$ cat src/rtl/line_buf_arb.sv
// rtl/line_buf_arb.sv - burst-locked round-robin arbiter for the line-buffer SRAM
// Read responses are routed back to their issuer through an in-order owner-ID FIFO.
module line_buf_arb #(
    parameter int NUM_REQ  = 3,
    parameter int ADDR_W   = 7,
    parameter int DATA_W   = 32,
    parameter int RD_OUTST = 4
) (
    input  logic                        clk,
    input  logic                        rst_n,
    input  logic [NUM_REQ-1:0]          req,
    input  logic [NUM_REQ-1:0]          we,
    input  logic [NUM_REQ-1:0]          last,
    input  logic [NUM_REQ*ADDR_W-1:0]   addr,
    input  logic [NUM_REQ*DATA_W-1:0]   wdata,
    output logic [NUM_REQ-1:0]          gnt,
    output logic [NUM_REQ-1:0]          rvalid,
    output logic [DATA_W-1:0]           rdata,
    output logic                        mem_en,
    output logic                        mem_we,
    output logic [ADDR_W-1:0]           mem_addr,
    output logic [DATA_W-1:0]           mem_wdata,
    input  logic                        mem_ready,
    input  logic [DATA_W-1:0]           mem_rdata,
    input  logic                        mem_rvalid,
    output logic [$clog2(NUM_REQ)-1:0]  owner,
    output logic                        busy,
    output logic                        rsp_err
);

    localparam int OWN_W = $clog2(NUM_REQ);
    localparam int PTR_W = $clog2(RD_OUTST);
    localparam int CNT_W = PTR_W + 1;

    localparam logic [OWN_W:0]   NREQ_EXT = (OWN_W + 1)'(NUM_REQ);
    localparam logic [OWN_W-1:0] LAST_ID  = OWN_W'(NUM_REQ - 1);
    localparam logic [CNT_W-1:0] FULL_CNT = CNT_W'(RD_OUTST);
    localparam logic [PTR_W-1:0] LAST_PTR = PTR_W'(RD_OUTST - 1);

    typedef enum logic {
        IDLE = 1'b0,
        LOCK = 1'b1
    } state_t;

    state_t            state;
    state_t            state_nxt;
    logic [OWN_W-1:0]  owner_nxt;
    logic [OWN_W-1:0]  rr_ptr;
    logic [OWN_W-1:0]  rr_nxt;
    logic [OWN_W-1:0]  sel;
    logic [OWN_W-1:0]  cand;
    logic [OWN_W:0]    cand_sum;
    logic              found;
    logic              fire;

    logic [OWN_W-1:0]  fifo_mem [RD_OUTST];
    logic [PTR_W-1:0]  wr_ptr;
    logic [PTR_W-1:0]  rd_ptr;
    logic [CNT_W-1:0]  count;
    logic              fifo_full;
    logic              push;
    logic              pop;
    logic [OWN_W-1:0]  pop_id;

    // First requester at or after the round-robin pointer, wrapping around.
    always_comb begin
        sel      = rr_ptr;
        found    = 1'b0;
        cand     = '0;
        cand_sum = '0;
        for (int k = 0; k < NUM_REQ; k++) begin
            cand_sum = {1'b0, rr_ptr} + (OWN_W + 1)'(k);
            if (cand_sum >= NREQ_EXT) begin
                cand_sum = cand_sum - NREQ_EXT;
            end
            cand = cand_sum[OWN_W-1:0];
            if (!found && req[cand]) begin
                found = 1'b1;
                sel   = cand;
            end
        end
    end

    always_ff @(posedge clk or negedge rst_n) begin
        if (!rst_n) begin
            state  <= IDLE;
            owner  <= '0;
            rr_ptr <= '0;
        end else begin
            state  <= state_nxt;
            owner  <= owner_nxt;
            rr_ptr <= rr_nxt;
        end
    end

    always_comb begin
        state_nxt = state;
        owner_nxt = owner;
        rr_nxt    = rr_ptr;
        mem_en    = 1'b0;
        mem_we    = 1'b0;
        mem_addr  = '0;
        mem_wdata = '0;
        gnt       = '0;
        fire      = 1'b0;
        case (state)
            IDLE: begin
                if (|req) begin
                    owner_nxt = sel;
                    state_nxt = LOCK;
                end
            end
            LOCK: begin
                // Reads stall while the owner FIFO is full; writes never need a slot.
                if (req[owner] && (we[owner] || !fifo_full)) begin
                    mem_en    = 1'b1;
                    mem_we    = we[owner];
                    mem_addr  = addr[owner*ADDR_W +: ADDR_W];
                    mem_wdata = wdata[owner*DATA_W +: DATA_W];
                end
                fire       = mem_en && mem_ready;
                gnt[owner] = fire;
                if (fire && last[owner]) begin
                    state_nxt = IDLE;
                    rr_nxt    = (owner == LAST_ID) ? '0 : owner + 1'b1;
                end
            end
            default: state_nxt = IDLE;
        endcase
    end

    assign busy      = (state == LOCK);
    assign fifo_full = (count == FULL_CNT);
    assign push      = fire && !mem_we;
    assign pop       = mem_rvalid && (count != '0);
    assign pop_id    = fifo_mem[rd_ptr];

    always_ff @(posedge clk) begin
        if (push) begin
            fifo_mem[wr_ptr] <= owner;
        end
    end

    always_ff @(posedge clk or negedge rst_n) begin
        if (!rst_n) begin
            wr_ptr <= '0;
            rd_ptr <= '0;
            count  <= '0;
        end else begin
            if (push) begin
                wr_ptr <= (wr_ptr == LAST_PTR) ? '0 : wr_ptr + 1'b1;
            end
            if (pop) begin
                rd_ptr <= (rd_ptr == LAST_PTR) ? '0 : rd_ptr + 1'b1;
            end
            case ({push, pop})
                2'b10:   count <= count + CNT_W'(1);
                2'b01:   count <= count - CNT_W'(1);
                default: count <= count;
            endcase
        end
    end

    always_comb begin
        rvalid = '0;
        for (int i = 0; i < NUM_REQ; i++) begin
            rvalid[i] = pop && (pop_id == OWN_W'(i));
        end
    end

    assign rdata = pop ? mem_rdata : '0;

    // An orphan response is dropped and flagged until the next reset.
    always_ff @(posedge clk or negedge rst_n) begin
        if (!rst_n) begin
            rsp_err <= 1'b0;
        end else if (mem_rvalid && (count == '0)) begin
            rsp_err <= 1'b1;
        end
    end

endmodule

$ cat config.mk
export PLATFORM = asap7
export DESIGN_NAME = line_buf_arb
export DESIGN_NICKNAME = d
export VERILOG_FILES = /design/src/rtl/line_buf_arb.sv
export SDC_FILE = /design/constraint.sdc
export NUM_CORES = 1
export LEC_CHECK = 0
export ABC_AREA = 1
export BUFFER_PORTS_ARGS = -buffer_cell BUFx2_ASAP7_75t_R
export CAP_MARGIN = 10
export CORE_ASPECT_RATIO = 0.7
export CORE_MARGIN = 1
export CORE_UTILIZATION = 47
export CORNER = BC
export CTS_BUF_LIST = BUFx4_ASAP7_75t_R
export DETAILED_ROUTE_END_ITERATION = 16
export PLACE_DENSITY = 0.9
export SYNTH_ARGS = -nofsm -noshare
export SYNTH_HDL_FRONTEND = slang
export SYNTH_SLANG_ARGS = --single-unit
$ cat constraint.sdc
# times in ps, capacitances in fF
create_clock -name clk -period 365 [get_ports clk]
set_input_delay 73 -clock clk [delete_from_list [all_inputs] [get_ports clk]]
set_output_delay 73 -clock clk [all_outputs]
set_load 5 [all_outputs]
* Word level (Yosys, flattened, before mapping) *
Memory sizes are Yosys's and may differ from the RTL's.
Index checks and enable logic that the tools add are counted.

operators by class
  $add $sub $neg = 10
  multiply operators = 1
  order comparisons = 8
  equal/unequal tests = 8
  shift operators = 2
  mux-type cells = 43
  bitwise logic cells = 2
  reduce and logical (&&, ||, !) cells = 24

operators with widths
  kind                                                               number
  two-way mux 32 bit                                                 3
  variable part select 96 x 8 -> 32 bit                              1
  variable part select 21 x 6 -> 7 bit                               1
  two-way mux 1 bit                                                  19
  two-way mux 2 bit                                                  9
  two-way mux 7 bit                                                  2
  binary-select mux 1 bit (select 2 bit)                             6
  logical AND 1 bit                                                  12
  < comparator 2 x 3 -> 1 bit, second input constant                 4
  equality test 2 bit, second input constant                         5
  adder 2 x 1 -> 2 bit, second input constant                        3
  greater-or-equal comparator 3 x 2 -> 1 bit, second input constant  2
  case mux 3 bit (2 select lines)                                    1
  subtractor 2 bit, second input constant                            3
  multiplier 2 x 3 -> 5 bit, second input constant                   1
  equality test 2 x 1 -> 1 bit, second input constant                2
  logical NOT 1 bit                                                  4
  AND reduction 2 bit                                                2
  adder 2 x 1 -> 3 bit, second input constant                        1
  adder 2 x 2 -> 3 bit, second input constant                        1
  adder 3 x 1 -> 3 bit, second input constant                        1
  bitwise AND 3 bit                                                  1
  equality test 3 bit, second input constant                         1
  logical NOT 3 bit                                                  1
  other kinds (12)                                                   12

storage, ports and cells
  bits in registers = 13
  RAM bits = 8
  input port bits = 162
  output and inout port bits = 83
  logic and storage cells = 106
  memories = 1

memory list
  name      depth  bits a word  read ports  clocked after memory_dff  wr ports  RTL line  text
  fifo_mem  4      2            1           0                         1         56        logic [OWN_W-1:0] fifo_mem [RD_OUTST];

* Longest topological paths before layout *
Gate-level depths: netlist of run 1.

  depth in word-level cells = 11
  mapped depth = 11
  mapped depth without buffers = 11

* Worst setup path before layout of run 1 *
Ideal clock, no wire load.

  path type = input port to output port
  start = in req[0]
  end = out mem_wdata[25]
  arrival time = 207.9 ps
  data required time = 292.0 ps
  setup slack = 84.1 ps
  stages = 7
  buffers on the path = 2
  path through = BUFx2 NAND2x1 AOI21x1 OAI21x1 NOR2x1 BUFx2 AND2x2

between the ends
  cells in the longest elaborated chain, start to end = 5

RTL lines
  element                                  RTL line  text
  start, declared                          11        input logic [NUM_REQ-1:0] req,
  binary-select mux 1 bit (select 2 bit)   115       if (req[owner] && (we[owner] || !fifo_full)) begin
  two-way mux 1 bit (implied by the code)  115
  logical AND 1 bit                        115
  two-way mux 32 bit                       115
  two-way mux 32 bit                       106       case (state)
  end, declared                            22        output logic [DATA_W-1:0] mem_wdata,

Every way passes these cells. The select of a mux whose other input is x is not followed.

* Worst setup path in the final report of run 1 *
  start = reg owner[1]
  end = out mem_wdata[27]

between the ends
  cells in the longest elaborated chain, start to end = 6
  elaborated cells on any way between the ends = 9
  classes of those cells = 1 x shift; 6 x mux; 2 x reduce/logical

RTL lines
  element                                                                                        RTL line  text
  start, declared                                                                                26        output logic [$clog2(NUM_REQ)-1:0] owner,
  start signal, assigned                                                                         91        owner <= owner_nxt;
  parallel branches: the longest is 4 deep, another holds variable part select 96 x 8 -> 32 bit  --
  two-way mux 32 bit *                                                                           115
  two-way mux 32 bit *                                                                           106

Mark *: on every way between the ends. The select of a mux whose other input is x is not followed.

==> results of run 1 <==
cells in the mapped netlist:
| library cell | instances |
|---|---|
| NOR2x2 | 3 |
| AND2x2 | 79 |
| NOR3x2 | 1 |
| OAI21x1 | 18 |
| INVx1 | 31 |
| AND3x1 | 14 |
| XOR2x1 | 2 |
| DFFASRHQNx1 | 13 |
| NOR2x1 | 19 |
| INVx4 | 1 |
| AOI22x1 | 2 |
| AO22x1 | 38 |
| AOI21x1 | 12 |
| XOR2x2 | 4 |
| AND3x4 | 1 |
| INVx2 | 2 |
| OA21x2 | 3 |
| TIEHIx1 | 1 |
| NAND2x1 | 19 |
| DFFHQNx1 | 8 |
| NOR3x1 | 2 |
| BUFx3 | 1 |
| NAND2x2 | 6 |
| OR5x1 | 1 |
| BUFx2 | 23 |
| OA22x2 | 1 |
| AOI211x1 | 1 |
| BUFx6f | 1 |
| AO21x1 | 46 |
| AO221x1 | 3 |
| NAND3x1 | 6 |
timing repair:
item,4_1_cts,5_1_grt
endpoints found under the setup margin,0,35
setup buffers,0,3
hold buffers,0,0
worst max-delay path: cells and delay by family (launching register included):
kind          cells  cell delay (ps)
flops             1               61
buf+inv           3               76
simple gates      4               81
per-layer routing:
metal	vias to the layer above	wire, um	track usage [%]
M1	1695	-	-
M2	2123	385	25.2
M3	442	597	23.8
M4	188	238	5.37
M5	0	156	7.37
M6	0	0	0
M7	-	0	0
through the flow:
step	setup slack [ps]	utilization (%)
2_1_floorplan	84.1	-
3_3_place_gp	53.9	70.7
3_5_place_dp	49.6	70.7
4_1_cts	4.50	71.1
5_1_grt	9.53	71.5
6_report	17.2	71.5
worst max path at each step:
stage	start	end	cells after the start
5_1_grt	owner[1]	mem_wdata[18]	7
2_1_floorplan	req[0]	mem_wdata[25]	7
6_report	owner[1]	mem_wdata[27]	7
3_3_place_gp	owner[0]	mem_addr[3]	7
4_1_cts	owner[0]	mem_addr[3]	7
3_5_place_dp	owner[0]	mem_addr[3]	7
final cells by class:
class	count	area share (%)
sequential	21	12.2
tie	13	0.955
inverter	34	2.62
clock inverter	1	0.122
timing repair buffer	253	31.3
tap	56	2.74
clock buffer	3	0.514
multi-input combinational	281	49.6
kinds of logic after synthesis:
| family | share of synthesized area, % |
|---|---|
| AOI/OAI and AO/OA | 34.4 |
| xor gates and xnor gates | 2.46 |
| buffers and inverters | 8.61 |
| DFF | 18.0 |
| other | 0.109 |
| and+or+nand+nor | 36.4 |
power by group:
part | internal, uW | total [uW] | switching (uW)
sequential | 153 | 199 | 46.0
clock | 21.3 | 50.0 | 28.8
combinational | 435 | 1020 | 582
total | 609 | 1270 | 657
sequential cells by signal (all words and copies together), names as in the netlist:
register,flops
fifo_mem,8
count,3
owner,2
rd_ptr,2
rr_ptr,2
wr_ptr,2
busy,1
rsp_err,1
==> metrics.txt, run 1 <==
# resized after CTS 0; port buffer count ~240; dpl cell area ~59 um^2; Slew Limit Fails 0; commonest non-fill, non-tap cell in the layout BUFx2; WP data required between 200 and 300 ps; Setup crit start kind flip-flop; final period utilization a little over nine tenths; crit path time final about 350 ps; peak fanout along the critical path 40; Power, Total 1270 uW; number of diodes 0; Yosys warning count 1; Achievable Freq about 2900 MHz; Setup-failing EPs final 0; Overall Global Routing Usage between 10% and 20%; first-pass GRT wire length a little over 2000 um; r2r endpoint fifo_mem[3][0]; Final Hold Fails 0; dominant cells by area after synthesis AND2x2, AO22x1, DFFASRHQNx1; vias in the first global route between 4000 and 5000; Distinct cells, synth 31; top cell type's share of synthesized area 17.1%; FF+latch area around 7.3 um^2; pwr dens between 20000 and 25000 nW/um^2; # H-tree levels 1; DR iter-0 viols approximately 110; FP Rows 28; Synth Register Bits 21; Final GP Congestion between 0.5 and 0.6; WHS between 30 and 40 ps; Reg2Reg Depth 12; synth-to-layout area growth 47.8%; Synth area leader AND2x2; clock net sink count 21; DRT Pass-1 Iters 4; Die Ht between 9 and 10 um; Post-Synthesis Cells 362; worst r2r src owner[0]; peak supply drop ~8.1 mV; chip width 13.1 um; worst reg2reg setup slack 115 ps; starting density of the core 48.4%; Remaining Overflow, GRT 0; worst skew pair latency 40 ps; final WL 1380 um; root buf cell BUFx4; Avg Vias per Cell between 6 and 7; Fill cells 460; clock skew a little under 2 ps; CP arrival approximately 270 ps; Die ar. 127 um^2; fraction of layout cells with a size suffix above 1 59.1%; design area 59.6 um^2; P_leak around 0.036 uW; routed length per instance 2.08 um; cell area after synthesis 40.3 um^2; endpoint class of the critical path output port; most frequent cells in the layout BUFx2, AND2x2, AO21x1; unrepaired setup endpoints after global routing false; TritonCTS clock tree built; footprint of the multi-input gates roughly 30 um^2; relative max-transition margin 69.7%; DRC Markers 0; Cells after DPL 655; syn_area_per_cell between 0.1 and 0.15 um^2; Nets 769; core footprint approximately 83 um^2; critical path class reg2out; largest net degree at the start of global routing 43; max_cap viols 0; ANT nets after route 0; worst hold path class in2async; CTS buffer count 3; Reg clk slew, reported paths roughly 18 ps; IO Pins roughly 250; actual slew at the worst max-slew pin 96.8 ps; fin cells between 600 and 700; CTS max path bufs 2; status complete, no violations; worst path cell trace INVx2 -> AND3x4 -> NOR3x1 -> NOR2x1 -> BUFx3 -> AND2x2 -> BUFx2; Critical-path top delay cell DFFASRHQNx1; CP max stage delay slightly above 60 ps; total number of vias between 4000 and 5000; DP HPWL approximately 1200 um; Seq/Total Area, Yosys a little under a fifth; Fin Setup TNS 0 ps
Power figures use the tool's default switching activity.
==> run 2, diff against run 1 <==
--- a/config.mk
+++ b/config.mk
@@ -10,11 +10,12 @@
 export CAP_MARGIN = 10
 export CORE_ASPECT_RATIO = 0.7
 export CORE_MARGIN = 1
-export CORE_UTILIZATION = 47
+export CORE_UTILIZATION = 30
 export CORNER = BC
 export CTS_BUF_LIST = BUFx4_ASAP7_75t_R
 export DETAILED_ROUTE_END_ITERATION = 16
-export PLACE_DENSITY = 0.9
+export GPL_TIMING_DRIVEN = 0
+export REMOVE_ABC_BUFFERS = 1
 export SYNTH_ARGS = -nofsm -noshare
 export SYNTH_HDL_FRONTEND = slang
 export SYNTH_SLANG_ARGS = --single-unit
==> run 2 against run 1 <==
Worst hold slack better by 1.6 ps. Maximum frequency down 1.2%. Sequential power about the same. Global-route usage down 4.1 points. Register-to-register slack worse by 35 ps. Die area up 46%. Combinational power about the same. Clock skew up 0.21 ps. Total power up 2.1%.
==> metrics.txt, run 2 (same netlist as run 1, synthesis figures left out) <==
status complete, no violations; worst reg2reg setup slack between 70 and 80 ps; critical path class reg2out; crit path time final ~350 ps; IO Pins ~250; Fill cells 763; clock net sink count 21; commonest non-fill, non-tap cell in the layout BUFx2; TritonCTS clock tree built; CTS max path bufs 2; root buf cell BUFx4; relative max-transition margin between 60% and 70%; CTS Hold Bufs 0; vias in the first global route 4252; CP delay by family, top simple AND/OR/NAND/NOR gates; M3 WL post-DR 570 um; final setup margin around 13 ps; final period utilization a little over nine tenths; Setup crit start kind flip-flop; CTS buffer count 3; peak fanout along the critical path 22; chip width approximately 16 um; Remaining Overflow, GRT 0; synth-to-layout area growth 50.4%; # H-tree levels 1; number of flip-flops in the largest register 8; FP Rows 35; Setup-failing EPs final 0; Slew Limit Fails 0; Achievable Freq 2840 MHz; worst skew pair latency slightly below 40 ps; Critical-path top delay cell DFFASRHQNx1; CP bufs+invs 4; DP HPWL 1090 um; clock skew around 2.1 ps; most frequent cells in the layout BUFx2, AND2x2, AO21x1; Power, Total 1290 uW; largest net degree at the start of global routing between 40 and 50; final WL 1390 um; Die Ht 11.7 um; ANT nets after route 0; fraction of layout cells with a size suffix above 1 approximately three fifths; max_cap viols 0; Die ar. 185 um^2; CP max stage delay 56 ps; Worst path most repeated cell NOR2x2; final core occ 46.4%; worst path cell trace INVx4 -> NOR2x2 -> NAND2x2 -> INVx2 -> OAI21x1 -> BUFx6f -> NOR2x2 -> AND2x2 -> BUFx2; design area 60.6 um^2; total number of vias 4344; pwr dens about 21000 nW/um^2; port buffer count 244; WHS about 35 ps; routed length per instance 2.05 um; dpl cell area a little under 60 um^2; Reg clk slew, reported paths ~18 ps; DRT Pass-1 Iters 3; worst hold path class in2async; unrepaired setup endpoints after global routing false; DRC Markers 0; wl on M2 between 400 and 500 um; Overall Global Routing Usage 8.44%; DR iter-0 viols roughly 110; WP data required roughly 290 ps; Final Hold Fails 0; peak supply drop 3.89 mV; number of diodes 0; P_leak approximately 0.037 uW; starting density of the core 30.8%; M4 routed WL between 100 and 150 um; pre-CTS setup slack -99.3 ps; CP arrival 279 ps; core footprint roughly 130 um^2; Nets a little under 800; actual slew at the worst max-slew pin between 100 and 150 ps; Largest Register fifo_mem; Final GP Congestion 0.562; Avg Vias per Cell roughly 6.4; first-pass GRT wire length around 2000 um; Top Registers fifo_mem: 8 flops, count: 3 flops; endpoint class of the critical path output port
[run 2: cell count changes in the layout (fill, tap and decap cells not counted), sizes merged]
cell	change
NOR2	+4
BUF	-3
[run 2: report_power, final]
| group | total, uW | switching [uW] | internal [uW] |
|---|---|---|---|
| logic | 1040 | 602 | 441 |
| clock network | 49.4 | 28.6 | 20.7 |
| registers | 200 | 47.0 | 153 |
[run 2: layout make-up]
cell class | instances | area (um^2) | area share, %
Sequential cell | 21 | 7.26 | 12.0
Tie cell | 13 | 0.569 | 0.938
Clock buffer | 3 | 0.306 | 0.505
Inverter | 34 | 1.57 | 2.60
Tap cell | 70 | 2.04 | 3.37
Timing Repair Buffer | 250 | 18.5 | 30.5
Multi-Input combinational cell | 285 | 30.3 | 50.0
Clock inverter | 1 | 0.0583 | 0.0962
[run 2: layer usage]
layer	vias up	track usage (%)	part of all wire [%]
M5	0	5.48	15
M1	1699	-	-
M6	0	0	0
M7	-	0	0
M4	198	2.49	10
M2	2088	18.2	34
M3	359	15.6	41
[run 2: final timing paths]
kind,startpoint,depth (start not counted),endpoint
setup reg to reg,owner[0],11,fifo_mem[3][1]
hold / removal,rst_n,1,rr_ptr[0]
min in group clk,last[0],2,rr_ptr[0]
hold reg to reg,busy,1,busy
max in group asynchronous,rst_n,1,owner[0]
setup / recovery,owner[0],9,mem_addr[3]
[run 2: worst reg2reg max path: stages (launching register included)]
cell	delay, ps
DFFASRHQNx1	56
BUFx3	23
BUFx3	22
NAND2x1	15
AOI21x1	17
NOR3x2	27
NOR3x2	32
NAND2x2	29
NOR2x2	21
NAND2x2	18
NAND2x1	11
OAI21x1	7
[run 2: repair_timing]
action / 4_1_cts / 5_1_grt
setup endpoints to repair: 87 / 42
resized for setup: 4 / 3
pin swaps: 3 / 2
hold endpoints to repair: 0 / 0
setup buffers: 4 / 2
cloned: 2 / 2
[run 2: through the flow]
| stage | cells | TNS (ps) |
|---|---|---|
| floorplan | 349 | -1878 |
| global placement | 663 | -3733 |
| detailed placement | 663 | -3929 |
| CTS | 673 | 0 |
| global route | 677 | 0 |
| finish | 677 | 0 |
==> run 3, diff against run 2 <==
--- a/config.mk
+++ b/config.mk
@@ -7,7 +7,6 @@
 export LEC_CHECK = 0
 export ABC_AREA = 1
 export BUFFER_PORTS_ARGS = -buffer_cell BUFx2_ASAP7_75t_R
-export CAP_MARGIN = 10
 export CORE_ASPECT_RATIO = 0.7
 export CORE_MARGIN = 1
 export CORE_UTILIZATION = 30
==> constraint.sdc (replaced) <==
# times in ps, capacitances in fF
create_clock -name clk -period 320 [get_ports clk]
set_input_delay 64 -clock clk [delete_from_list [all_inputs] [get_ports clk]]
set_output_delay 64 -clock clk [all_outputs]
set_load 5 [all_outputs]
==> run 3 against run 2 <==
Final cell count up 2.7%. Clock skew down 0.16 ps. Clock power up 13%. Design area up 3.4%. Core utilization up 1.6 points. Critical path depth unchanged. Total power up 21%. Sequential cell count unchanged. Via count up 4.1%. Worst hold slack worse by 8.9 ps. First-iteration DRC count down 0.93%. Clock-buffer cell count unchanged. Critical endpoint unchanged.
==> metrics.txt, run 3 (same netlist as run 1, synthesis figures left out) <==
final setup margin 7.26 ps; Die ar. around 190 um^2; max_cap viols 0; DRT Pass-1 Iters 3; CTS Hold Bufs 0; CTS max path bufs 2; clock skew slightly below 2 ps; root buf cell BUFx4; crit path time final 313 ps; relative max-transition margin between 80% and 90%; # H-tree levels 1; WHS 25.7 ps; Setup crit start kind flip-flop; Final Hold Fails 0; CP max stage delay 44 ps; Achievable Freq ~3200 MHz; FP Rows 35; status complete, no violations; endpoint class of the critical path output port; Avg Vias per Cell around 6.5; peak supply drop ~4.5 mV; IO Pins ~250; DP HPWL around 1100 um; vias in the first global route around 4400; starting density of the core between 30% and 40%; Final GP Congestion ~0.56; Power, Total around 1600 uW; Reg2Reg Depth 13; number of flip-flops in the largest register 8; final WL around 1500 um; CTS buffer count 3; pwr dens roughly 25000 nW/um^2; core footprint between 100 and 150 um^2; chip width approximately 16 um; first-pass GRT wire length between 2000 and 2500 um; Cells after DPL around 660; largest net degree at the start of global routing 38; Levels on crit path 9; routed length per instance roughly 2.1 um; number of diodes 0; commonest non-fill, non-tap cell in the layout BUFx2; fraction of layout cells with a size suffix above 1 about three fifths; total number of vias about 4500; Critical-path top delay cell DFFASRHQNx1; Fill cells ~750; Worst path most repeated cell BUFx6f; Setup-failing EPs final 0; worst hold path class in2async; DR iter-0 viols ~110; CP delay by family, top buffers and inverters; final period utilization between 90% and 100%; CP arrival between 200 and 250 ps; most frequent cells in the layout BUFx2, AND2x2, AO21x1; pre-CTS setup slack -135 ps; Reg clk slew, reported paths about 18 ps; Slew Limit Fails 0; port buffer count about 240; TritonCTS clock tree built; Nets just under 800; worst path cell trace BUFx3 -> BUFx6f -> NAND2x1 -> AOI21x1 -> NOR3x2 -> BUFx6f -> NOR2x2 -> AND2x2 -> BUFx2; DRC Markers 0; Largest Register fifo_mem; P_leak about 0.038 uW; clock net sink count 21; fin cells just under 700; peak fanout along the critical path 9; WP data required 256 ps; CP bufs+invs 4; Remaining Overflow, GRT 0; final core occ about 48%; Die Ht around 12 um; Overall Global Routing Usage under 10%; unrepaired setup endpoints after global routing false; Top Registers fifo_mem: 8 flops, count: 3 flops; actual slew at the worst max-slew pin between 60 and 70 ps; worst skew pair latency roughly 40 ps; critical path class reg2out; ANT nets after route 0; synth-to-layout area growth 55.5%
[run 3: changes by cell type in the layout (fill, tap and decap cells not counted), sizes merged]
cell | before | now
NOR2 | 26 | 32
BUF | 253 | 264
INV | 35 | 36
[run 3: final timing paths]
kind	start	end	slack [ps]
max in group asynchronous	rst_n	owner[0]	282
worst min-delay path	rst_n	rr_ptr[0]	26
worst min register to register	busy	busy	44
min in group clk	last[0]	rr_ptr[0]	35
worst max register to register	owner[0]	fifo_mem[3][1]	60
worst max-delay path	owner[0]	mem_addr[3]	7
[run 3: per-layer routing]
layer	wire length, um	track usage [%]	vias up
M1	-	-	1741
M2	506	19.5	2200
M3	601	16.5	383
M4	156	2.79	198
M5	208	5.46	0
M6	0	0	0
M7	0	0	-
[run 3: worst register-to-register path: cells and delay by family (launching register included)]
| kind | cells | stage delay (ps) |
|---|---|---|
| AND/OR/NAND/NOR | 7 | 110 |
| flip-flops | 1 | 44 |
| buffers and inverters | 4 | 76 |
| AO/OA/AOI/OAI | 2 | 20 |
[run 3: where the power goes]
part	switching (uW)	leakage (uW)	internal, uW	total [uW]
clock	32.4	0.000261	23.7	56.0
sequential	50.3	0.00283	175	225
combinational	734	0.0353	542	1280
total	816	0.0384	741	1560
[run 3: layout make-up]
| cell class | count | area (um^2) | area share, % |
|---|---|---|---|
| Timing Repair inverter | 1 | 0.0729 | 0.116 |
| Sequential cell | 21 | 7.26 | 11.6 |
| Timing Repair Buffer | 261 | 19.5 | 31.1 |
| Multi-Input combinational cell | 291 | 31.2 | 49.8 |
| Clock inverter | 1 | 0.0583 | 0.0930 |
| Tap cell | 70 | 2.04 | 3.26 |
| Clock buffer | 3 | 0.306 | 0.488 |
| Inverter | 34 | 1.62 | 2.58 |
| Tie cell | 13 | 0.569 | 0.907 |
[run 3: repair_timing]
item,4_1_cts,5_1_grt
setup buffers,13,4
gates cloned,7,4
gates resized for setup,12,9
endpoints found under the setup margin,93,76
pin swaps,7,5
[run 3: through the flow]
step / area (um^2) / TNS, ps
2_1_floorplan: 38.9 / -3503
3_3_place_gp: 58.7 / -5793
3_5_place_dp: 58.7 / -6165
4_1_cts: 61.7 / 0
5_1_grt: 62.7 / 0
6_report: 62.7 / 0
